### src/rtl/pend_rr_encoder_pkg.sv
// Shared types and helpers for the pending-request round-robin encoder.
package pend_enc_pkg;

    typedef enum logic {IDLE, OFFER} pe_state_t;

    localparam int PE_N_DEFAULT = 8;

    // Bit b of the constant v; used to build encoder columns at elaboration.
    function automatic logic idx_bit(input int unsigned v, input int unsigned b);
        return ((v >> b) & 1) != 0;
    endfunction

endpackage

### src/rtl/pend_rr_encoder_if.sv
// Index offer channel: producer drives index/valid, consumer drives ready.
interface pend_rr_encoder_if import pend_enc_pkg::*; #(
    parameter int N = PE_N_DEFAULT
);
    localparam int IDX_W = $clog2(N);

    logic [IDX_W-1:0] idx_out;
    logic             idx_valid;
    logic             idx_ready;

    modport master (output idx_out, output idx_valid, input idx_ready);
    modport slave  (input idx_out, input idx_valid, output idx_ready);

endinterface

### src/rtl/pend_rr_encoder_rr_pick.sv
// Combinational round-robin picker: first set bit of vec at or after ptr, wrapping.
module rr_pick import pend_enc_pkg::*; #(
    parameter int N = PE_N_DEFAULT,
    localparam int IDX_W = $clog2(N)
) (
    input  logic [N-1:0]     vec,
    input  logic [IDX_W-1:0] ptr,
    output logic             found,
    output logic [IDX_W-1:0] idx
);

    logic [2*N-1:0]   dbl_shift;
    logic [N-1:0]     rot;
    logic [N-1:0]     oh;
    logic [IDX_W-1:0] enc;

    // Rotating right by ptr puts the search start at bit 0.
    assign dbl_shift = {vec, vec} >> ptr;
    assign rot       = dbl_shift[N-1:0];
    assign oh        = rot & (~rot + N'(1));

    genvar gi, gb;
    generate
        for (gb = 0; gb < IDX_W; gb++) begin : g_enc
            logic [N-1:0] col;
            for (gi = 0; gi < N; gi++) begin : g_col
                assign col[gi] = oh[gi] & idx_bit(gi, gb);
            end
            assign enc[gb] = |col;
        end
    endgenerate

    assign found = |vec;
    assign idx   = enc + ptr;

endmodule

### src/rtl/pend_rr_encoder.sv
// Captures request events into sticky pending bits and offers one enabled
// pending index at a time, round-robin, over a valid/ready channel.
module pend_rr_encoder import pend_enc_pkg::*; #(
    parameter int N    = PE_N_DEFAULT,
    parameter bit EDGE = 1'b1
) (
    input  logic              clk,
    input  logic              rst_n,
    input  logic [N-1:0]      req_in,
    input  logic [N-1:0]      mask,
    input  logic              clr_all,
    pend_rr_encoder_if.master idx_if,
    output logic [N-1:0]      pending,
    output logic              overflow
);

    localparam int IDX_W = $clog2(N);

    logic [N-1:0]     req_d_reg;
    logic             armed_reg;
    logic [N-1:0]     pending_reg, pending_next;
    logic             overflow_reg, overflow_next;
    logic [IDX_W-1:0] idx_reg, idx_next;
    logic             valid_reg, valid_next;
    logic [IDX_W-1:0] ptr_reg, ptr_next;
    pe_state_t        state_reg, state_next;

    logic [N-1:0]     evt;
    logic [N-1:0]     acc_mask;
    logic [N-1:0]     cand;
    logic             accept;
    logic             pick_found;
    logic [IDX_W-1:0] pick_idx;

    // Lines already high when reset releases are not treated as fresh edges.
    assign evt    = EDGE ? (req_in & ~req_d_reg & {N{armed_reg}}) : req_in;
    assign accept = valid_reg & idx_if.idx_ready;
    assign cand   = pending_reg & mask;

    genvar gi;
    generate
        for (gi = 0; gi < N; gi++) begin : g_acc
            assign acc_mask[gi] = accept && (idx_reg == IDX_W'(gi));
        end
    endgenerate

    rr_pick #(.N(N)) u_pick (
        .vec   (cand),
        .ptr   (ptr_reg),
        .found (pick_found),
        .idx   (pick_idx)
    );

    // An event on the bit being accepted this cycle re-arms it.
    always_comb begin
        pending_next  = clr_all ? '0 : ((pending_reg & ~acc_mask) | evt);
        overflow_next = EDGE && !clr_all && (|(evt & pending_reg & ~acc_mask));
    end

    always_comb begin
        state_next = state_reg;
        idx_next   = idx_reg;
        valid_next = valid_reg;
        ptr_next   = ptr_reg;
        case (state_reg)
            IDLE: begin
                // No new offer from bits that clr_all is wiping this cycle.
                if (!clr_all && pick_found) begin
                    idx_next   = pick_idx;
                    valid_next = 1'b1;
                    state_next = OFFER;
                end
            end
            OFFER: begin
                if (accept) begin
                    ptr_next = idx_reg + IDX_W'(1);
                end
                if (accept || clr_all) begin
                    valid_next = 1'b0;
                    state_next = IDLE;
                end
            end
            default: begin
                valid_next = 1'b0;
                state_next = IDLE;
            end
        endcase
    end

    always_ff @(posedge clk or negedge rst_n) begin
        if (!rst_n) begin
            req_d_reg    <= '0;
            armed_reg    <= 1'b0;
            pending_reg  <= '0;
            overflow_reg <= 1'b0;
            idx_reg      <= '0;
            valid_reg    <= 1'b0;
            ptr_reg      <= '0;
            state_reg    <= IDLE;
        end else begin
            req_d_reg    <= req_in;
            armed_reg    <= 1'b1;
            pending_reg  <= pending_next;
            overflow_reg <= overflow_next;
            idx_reg      <= idx_next;
            valid_reg    <= valid_next;
            ptr_reg      <= ptr_next;
            state_reg    <= state_next;
        end
    end

    assign idx_if.idx_out   = idx_reg;
    assign idx_if.idx_valid = valid_reg;
    assign pending          = pending_reg;
    assign overflow         = overflow_reg;

endmodule
### src/flat_wrapper.sv
// flat-port wrapper written by rule: the top's interface ports become plain ports
module pend_rr_encoder_flat import pend_enc_pkg::*;
#(
    parameter int N    = PE_N_DEFAULT,
    parameter bit EDGE = 1'b1
)
  (clk, rst_n, req_in, mask, clr_all, pending, overflow, idx_if_idx_out, idx_if_idx_valid, idx_if_idx_ready);
  pend_rr_encoder_if #(.N(N)) idx_if_i ();
  input  logic clk;
  input  logic rst_n;
  input  logic [N-1:0] req_in;
  input  logic [N-1:0] mask;
  input  logic clr_all;
  output logic [N-1:0] pending;
  output logic overflow;
  output wire logic [$bits(idx_if_i.idx_out)-1:0] idx_if_idx_out;
  output wire logic [$bits(idx_if_i.idx_valid)-1:0] idx_if_idx_valid;
  input wire logic [$bits(idx_if_i.idx_ready)-1:0] idx_if_idx_ready;
  assign idx_if_idx_out = idx_if_i.idx_out;
  assign idx_if_idx_valid = idx_if_i.idx_valid;
  assign idx_if_i.idx_ready = idx_if_idx_ready;
  pend_rr_encoder #(.N(N), .EDGE(EDGE)) u_core (.clk(clk), .rst_n(rst_n), .req_in(req_in), .mask(mask), .clr_all(clr_all), .idx_if(idx_if_i), .pending(pending), .overflow(overflow));
endmodule
### config.mk
export PLATFORM = ihp-sg13g2
export DESIGN_NAME = pend_rr_encoder_flat
export DESIGN_NICKNAME = d
export VERILOG_FILES = /design/src/rtl/pend_rr_encoder_pkg.sv /design/src/rtl/pend_rr_encoder_if.sv /design/src/rtl/pend_rr_encoder_rr_pick.sv /design/src/rtl/pend_rr_encoder.sv /design/src/flat_wrapper.sv
export SDC_FILE = /design/constraint.sdc
export NUM_CORES = 1
export LEC_CHECK = 0
export ABC_AREA = 1
export BUFFER_PORTS_ARGS = -buffer_cell sg13g2_buf_2
export CORE_AREA = 25 25 110 113
export CTS_CLUSTER_SIZE = 5
export DETAILED_ROUTE_END_ITERATION = 16
export DIE_AREA = 0 0 135 138
export GPL_TIMING_DRIVEN = 0
export PLACE_DENSITY = 0.64
export SLEW_MARGIN = 30
export SYNTH_ARGS = -nofsm -noshare
export SYNTH_HDL_FRONTEND = slang
export SYNTH_SLANG_ARGS = --single-unit
### constraint.sdc
create_clock -name clk -period 1.9 [get_ports clk]
set_input_delay 0.285 -clock clk [delete_from_list [all_inputs] [get_ports clk]]
set_output_delay 0.285 -clock clk [all_outputs]
set_load 0.02 [all_outputs]
==> flow_summary.json, run 1 <==
{
  "status": "completed",
  "htree_levels": 2,
  "postSynthAreaPerCell_um2": 13.6,
  "wl_per_cell_um": 21.7,
  "finalSetupTns_ps": 0,
  "grt_max_degree": 9,
  "critical_path_class": "flop to flop",
  "clock-skew-final_ps": 2.15,
  "clk_pin_slew_worst_paths_ps": 50,
  "grt_usage": 0.0458,
  "ctsLongestPathBuffers": 2,
  "layout_common_cells": "nand2_1, nand3_1, buf_2",
  "grt_overflow": 0,
  "internal-power_w": 0.00144,
  "cap_violations": 0,
  "rows": 22,
  "path_delay_family": "simple AND/OR/NAND/NOR gates",
  "utilization": 0.509,
  "antenna_cells": 0,
  "pwr-share-comb": 0.491,
  "hold_path_class": "input port to flop",
  "antenna_found_initial": 0,
  "syn_nets": 248,
  "power.net_switching_w": 0.000789,
  "die_area_um2": 18600,
  "hold_depth": 1,
  "ys_seq_elements": 26,
  "grt_pass1_vias": 1619,
  "drc": 0,
  "crit_path_max_fanout": 8,
  "drive_above_1_share": 0.247,
  "clock_sinks": 26,
  "die_y_um": 138,
  "syn2layout_area_growth_pct": 15.4,
  "p_clk_frac": 0.094,
  "slew_headroom": 0.911,
  "place_ws_ps": -77.1,
  "critPathLaunchType": "flop",
  "peakVddDrop_mv": 20.1,
  "syn_area_um2": 3100,
  "setup_viol": 0,
  "cts_root_buffer": "buf_4",
  "nets": 299,
  "whs_ps": 186,
  "cts_tree": "built",
  "slew_viol_final": 0,
  "clk_latency_ps": 190,
  "r2r_cells": 18,
  "place_congestion": 0.480,
  "cts_hold_buf": 0,
  "critPathBufInv": 6,
  "pwr_density_cell_nw_per_um2": 623,
  "nWellTaps": 0,
  "first_iter_violations": 119,
  "synthCells": 228,
  "yosysSeqAreaShare": 0.411,
  "port_buffers": 32,
  "critPathMaxStageDelay_ps": 210,
  "endpoint_kind": "flop",
  "netSwitchingFraction": 0.354,
  "dp_hpwl_mm": 5.14,
  "vias": 1575,
  "leakage_nw": 232,
  "required_ps": 1970,
  "final_common_cell": "nand2_1",
  "yosysWarningCount": 1,
  "path_depth": 18,
  "ys_types": 25,
  "critPathSlowestCell": "dfrbpq_2",
  "fin_crit_ps": 1740,
  "grt_pass1_wl_mm": 9.60,
  "drv_fanout": 0,
  "seqPwrFrac": 0.415,
  "finalHoldViolCount": 0,
  "viasPerCell": 5.65,
  "tightest_slew_ps": 222,
  "finalCritPeriodShare": 0.917,
  "cp.arrival_ps": 1810,
  "rsz0062_at_grt": "false",
  "drt_pass1_iterations": 4,
  "setup_slack_ps": 159,
  "crit_chain": "buf_16 -> buf_4 -> inv_8 -> buf_16 -> buf_4 -> nand3_1 -> nand2_2 -> nand2_2 -> nand3_1 -> nand2_2 -> nand2_2 -> nor2_2 -> nand3_1 -> a21oi_2 -> buf_1 -> nor2_1 -> nand3b_1 -> o21ai_1",
  "drt-total-wl_mm": 6.04,
  "fmax_mhz": 574,
  "crit_top_cell": "nand2_2",
  "ios": 33,
  "drtAntennaViolNets": 0,
  "start_util": 0.441,
  "numCtsBuffers": 5,
  "die_w_um": 135,
  "coreArea_um2": 7030
}
[synthesized netlist by cell type]
cell | n | share of area
nand2_1 | 46 | 0.11
nand3_1 | 40 | 0.12
dfrbpq_1 | 26 | 0.41
inv_1 | 22 | 0.039
nand2_2 | 18 | 0.063
nor2_1 | 17 | 0.040
o21ai_1 | 15 | 0.044
a21oi_1 | 12 | 0.035
nand3b_1 | 9 | 0.037
nor2_2 | 3 | 0.011
buf_16 | 2 | 0.029
inv_2 | 2 | 0.0047
nand2b_1 | 2 | 0.0059
nand4_1 | 2 | 0.0070
nor4_1 | 2 | 0.0070
a21o_1 | 1 | 0.0041
a21oi_2 | 1 | 0.0047
a22oi_1 | 1 | 0.0035
buf_1 | 1 | 0.0023
buf_4 | 1 | 0.0047
buf_8 | 1 | 0.0076
inv_8 | 1 | 0.0059
nor3_1 | 1 | 0.0029
tiehi | 1 | 0.0023
xnor2_1 | 1 | 0.0047
[path summary, 6_finish.rpt]
check / startpoint / slack [ps] / end
max in group asynchronous: rst_n / 1120 / u_core.req_d_reg[0]$_DFF_PN0_
worst max register to register: u_core.ptr_reg[0]$_DFFE_PN0P_ / 160 / u_core.idx_if.idx_out[1]$_DFFE_PN0P_
worst min register to register: u_core.state_reg$_DFF_PN0_ / 320 / u_core.idx_if.idx_valid$_DFFE_PN0P_
min in group asynchronous: rst_n / 430 / u_core.ptr_reg[0]$_DFFE_PN0P_
worst min-delay path: req_in[0] / 190 / u_core.req_d_reg[0]$_DFF_PN0_
worst max-delay path: u_core.ptr_reg[0]$_DFFE_PN0P_ / 160 / u_core.idx_if.idx_out[1]$_DFFE_PN0P_
[cells by family (layout without fill, tap and decap cells)]
kind of cell              Yosys count  count (layout)  share of synthesized area
xor gates and xnor gates            1               1                    0.00468
and+or+nand+nor                   140             140                      0.398
DFF                                26              26                      0.411
AOI/OAI and AO/OA                  30              30                     0.0913
buffers and inverters              30              81                     0.0930
other                               1               1                    0.00234
[per-layer routing]
layer	track usage	wire, µm
Metal3	0.0704	2590
Metal4	0	107
Metal2	0.117	3340
Metal5	0	0
[final cells by class]
class	instances	area (µm²)
buffer	5	136
clock inverter	2	10.9
sequential	26	1280
fill	430	3450
inverter	25	152
tie	1	7.26
clock buffer	5	72.6
timing repair buffer	44	392
multi-input combinational	171	1530
[stage by stage]
stage | cell area, µm² | total power [W] | cells
after floorplan | 3100 | 0.00176 | 228
after global placement | 3390 | 0.00197 | 260
after detailed placement | 3470 | 0.00201 | 271
after CTS | 3560 | 0.00222 | 278
after global routing | 3580 | 0.00240 | 279
final | 3580 | 0.00223 | 279
[power by group through the flow]
stage | Combinational [W] | Clock (W) | Sequential, W
floorplan | 0.000814 | 0 | 0.000949
global placement | 0.00104 | 0 | 0.000932
detailed placement | 0.00108 | 0 | 0.000933
CTS | 0.00108 | 0.000216 | 0.000923
global route | 0.00123 | 0.000236 | 0.000934
finish | 0.00109 | 0.000210 | 0.000926
[repair_timing]
item / 4_1_cts / 5_1_grt
resized for setup: 2 / 3
endpoints found under the setup margin: 2 / 2
setup buffers: 0 / 1
pin swaps: 0 / 3
Power figures use the tool's default switching activity.
==> run 2, diff against run 1 <==
--- a/config.mk
+++ b/config.mk
@@ -5,12 +5,12 @@
 export SDC_FILE = /design/constraint.sdc
 export NUM_CORES = 1
 export LEC_CHECK = 0
-export ABC_AREA = 1
+export ABC_AREA = 0
 export BUFFER_PORTS_ARGS = -buffer_cell sg13g2_buf_2
-export CORE_AREA = 25 25 110 113
+export CORE_AREA = 20 20 105 108
 export CTS_CLUSTER_SIZE = 5
 export DETAILED_ROUTE_END_ITERATION = 16
-export DIE_AREA = 0 0 135 138
+export DIE_AREA = 0 0 125 128
 export GPL_TIMING_DRIVEN = 0
 export PLACE_DENSITY = 0.64
 export SLEW_MARGIN = 30
==> run 2 against run 1 <==
Compared with the run above:
- total power is 7.2% lower
- non-clock buffer count is 1 lower
- flip-flop and latch count stayed put
- die area is 14% lower
- first-iteration DRC count is 12% lower
- combinational power is 16% lower
- highest routed layer unchanged
==> flow_summary.json, run 2 <==
{
  "status": "completed",
  "vias": 1442,
  "critPathLaunchType": "flop",
  "hold_path_class": "input port to flop",
  "netSwitchingFraction": 0.278,
  "die_area_um2": 16000,
  "peakVddDrop_mv": 2.38,
  "syn2layout_area_growth_pct": 14.9,
  "nWellTaps": 0,
  "slew_viol_final": 0,
  "htree_levels": 2,
  "drt_pass1_iterations": 4,
  "syn_nets": 194,
  "drive_above_1_share": 0.254,
  "synth_area_leader_cell": "dfrbpq_1",
  "rsz0062_at_grt": "false",
  "endpoint_kind": "flop",
  "seqPwrFrac": 0.451,
  "cap_violations": 0,
  "layout_common_cells": "buf_2, dfrbpq_1, nand2_1",
  "fin_cells": 224,
  "finalCritPeriodShare": 0.939,
  "drc": 0,
  "synthMuxAreaShare": 0.172,
  "r2r_start": "u_core.ptr_reg[2]$_DFFE_PN0P_",
  "cp.arrival_ps": 1860,
  "utilization": 0.511,
  "setup_viol": 0,
  "cts_root_buffer": "buf_4",
  "p_clk_frac": 0.106,
  "tightest_slew_ps": 348,
  "numCtsBuffers": 5,
  "drt-total-wl_mm": 6.40,
  "postSynthAreaPerCell_um2": 18.0,
  "cts_tree": "built",
  "startpoint": "u_core.ptr_reg[2]$_DFFE_PN0P_",
  "synthSimpleGateAreaFrac": 0.227,
  "grt_pass1_wl_mm": 9.77,
  "yosysWarningCount": 1,
  "rows": 22,
  "ctsLongestPathBuffers": 2,
  "pwr-share-comb": 0.442,
  "clk_pin_slew_worst_paths_ps": 50,
  "grt_pass1_vias": 1483,
  "slew_headroom": 0.861,
  "coreArea_um2": 7030,
  "dp_cells": 215,
  "ys_types": 32,
  "start_util": 0.445,
  "grt_usage": 0.0555,
  "clock-skew-final_ps": 3.88,
  "antenna_cells": 0,
  "synth_comb_area_leader": "simple AND/OR/NAND/NOR gates",
  "viasPerCell": 6.44,
  "synth_common_cells": "dfrbpq_1, nand2_1, o21ai_1",
  "ys_seq_elements": 26,
  "port_buffers": 32,
  "fmax_mhz": 561,
  "ys_top_cells_by_area": "dfrbpq_1, mux4_1, o21ai_1",
  "finalHoldViolCount": 0,
  "critical_path_class": "flop to flop",
  "grt_overflow": 0,
  "finalSetupTns_ps": 0,
  "synthXorXnorAreaFrac": 0.0279,
  "synth-compound-area-share": 0.0964,
  "yosysSeqAreaShare": 0.408,
  "drv_fanout": 0,
  "power.net_switching_w": 0.000576,
  "crit_path_max_fanout": 8,
  "die_w_um": 125,
  "ios": 33,
  "syn_area_um2": 3120,
  "hp-start": "req_in[0]",
  "required_ps": 1980,
  "place_congestion": 0.506,
  "synth.most_common_cell": "dfrbpq_1",
  "synthFlopType": "dfrbpq_1",
  "clock_sinks": 26,
  "pwr_density_cell_nw_per_um2": 576,
  "fillers": 413,
  "synth_top_cell_area_share": 0.408,
  "final_common_cell": "buf_2",
  "antenna_found_initial": 0,
  "leakage_nw": 234,
  "grt_max_degree": 9,
  "clk_latency_ps": 200,
  "nets": 244,
  "first_iter_violations": 105,
  "die_y_um": 128,
  "dp_hpwl_mm": 5.25,
  "fin_crit_ps": 1780,
  "synthCells": 174,
  "whs_ps": 176,
  "drtAntennaViolNets": 0,
  "internal-power_w": 0.00149,
  "wl_per_cell_um": 28.6
}
## run 2: cell types whose count changed in the layout (fill, tap and decap cells not counted), moves of 11 or more
cell	delta
nand2_1	-26
nor2_1	-11
inv_1	-14
nand2_2	-18
nand3_1	-38
and2_1	+11
## run 2: power groups by stage
| stage | sequential, W | combinational (W) | clock [W] |
|---|---|---|---|
| after global routing | 0.000939 | 0.000965 | 0.000244 |
| after floorplan | 0.000950 | 0.000695 | 0 |
| after global placement | 0.000934 | 0.000854 | 0 |
| after CTS | 0.000933 | 0.000891 | 0.000225 |
| after detailed placement | 0.000941 | 0.000886 | 0 |
| final | 0.000933 | 0.000915 | 0.000220 |
## run 2: routing by layer
metal | routed length (µm) | global-route usage
Metal2 | 3840 | 0.159
Metal5 | 0 | 0
Metal3 | 2410 | 0.0753
Metal4 | 154 | 0
## run 2: final timing paths
path                                                         to  slack [ps]  cells after the start
max                        u_core.idx_if.idx_out[2]$_DFFE_PN0P_         120                     10
min                               u_core.req_d_reg[0]$_DFF_PN0_         180                      1
max reg2reg                u_core.idx_if.idx_out[2]$_DFFE_PN0P_         120                     10
min reg2reg                         u_core.pending[1]$_DFF_PN0_         350                      2
max in group asynchronous           u_core.pending[0]$_DFF_PN0_        1240                      3
min in group asynchronous            u_core.state_reg$_DFF_PN0_         550                      3
## run 2: cell families (layout without fill, tap and decap cells)
logic type,after synthesis,in the layout
other cells,1,1
compound gates,32,32
simple gates,76,76
xor+xnor,6,6
buf+inv,15,65
mux,18,18
flops,26,26
## run 2: final cells by class
| class | instances | area, µm² | area share |
|---|---|---|---|
| flip-flops and latches | 26 | 1280 | 0.355 |
| inverters | 10 | 88.9 | 0.0248 |
| repair buffers | 43 | 379 | 0.106 |
| clock inverters | 2 | 10.9 | 0.00303 |
| multi-input cells | 132 | 1630 | 0.456 |
| plain buffers | 5 | 120 | 0.0334 |
| clock buffers | 5 | 72.6 | 0.0202 |
| tie cells | 1 | 7.26 | 0.00202 |
## run 2: what timing repair did
action,in CTS,in global routing
endpoints found under the hold margin,0,0
setup endpoints to repair,2,1
hold buffers,0,0
gates resized for setup,2,1
setup buffers,0,2
pin swaps,0,2
## run 2: worst max-delay path, cell delays in order (launching register included)
cell	delay (ps)
dfrbpq_2	250
buf_16	100
buf_4	130
mux4_1	280
mux2_2	180
nor4_2	170
nand3_1	150
a21oi_2	110
a21o_2	100
nand4_1	130
nand4_1	70
## run 2: through the flow
step	setup WS (ps)	instance area (µm²)	power [W]
6_report	116	3590	0.00207
2_1_floorplan	384	3120	0.00165
4_1_cts	65.4	3570	0.00205
3_5_place_dp	-109	3480	0.00183
5_1_grt	5.04	3590	0.00215
3_3_place_gp	258	3410	0.00179
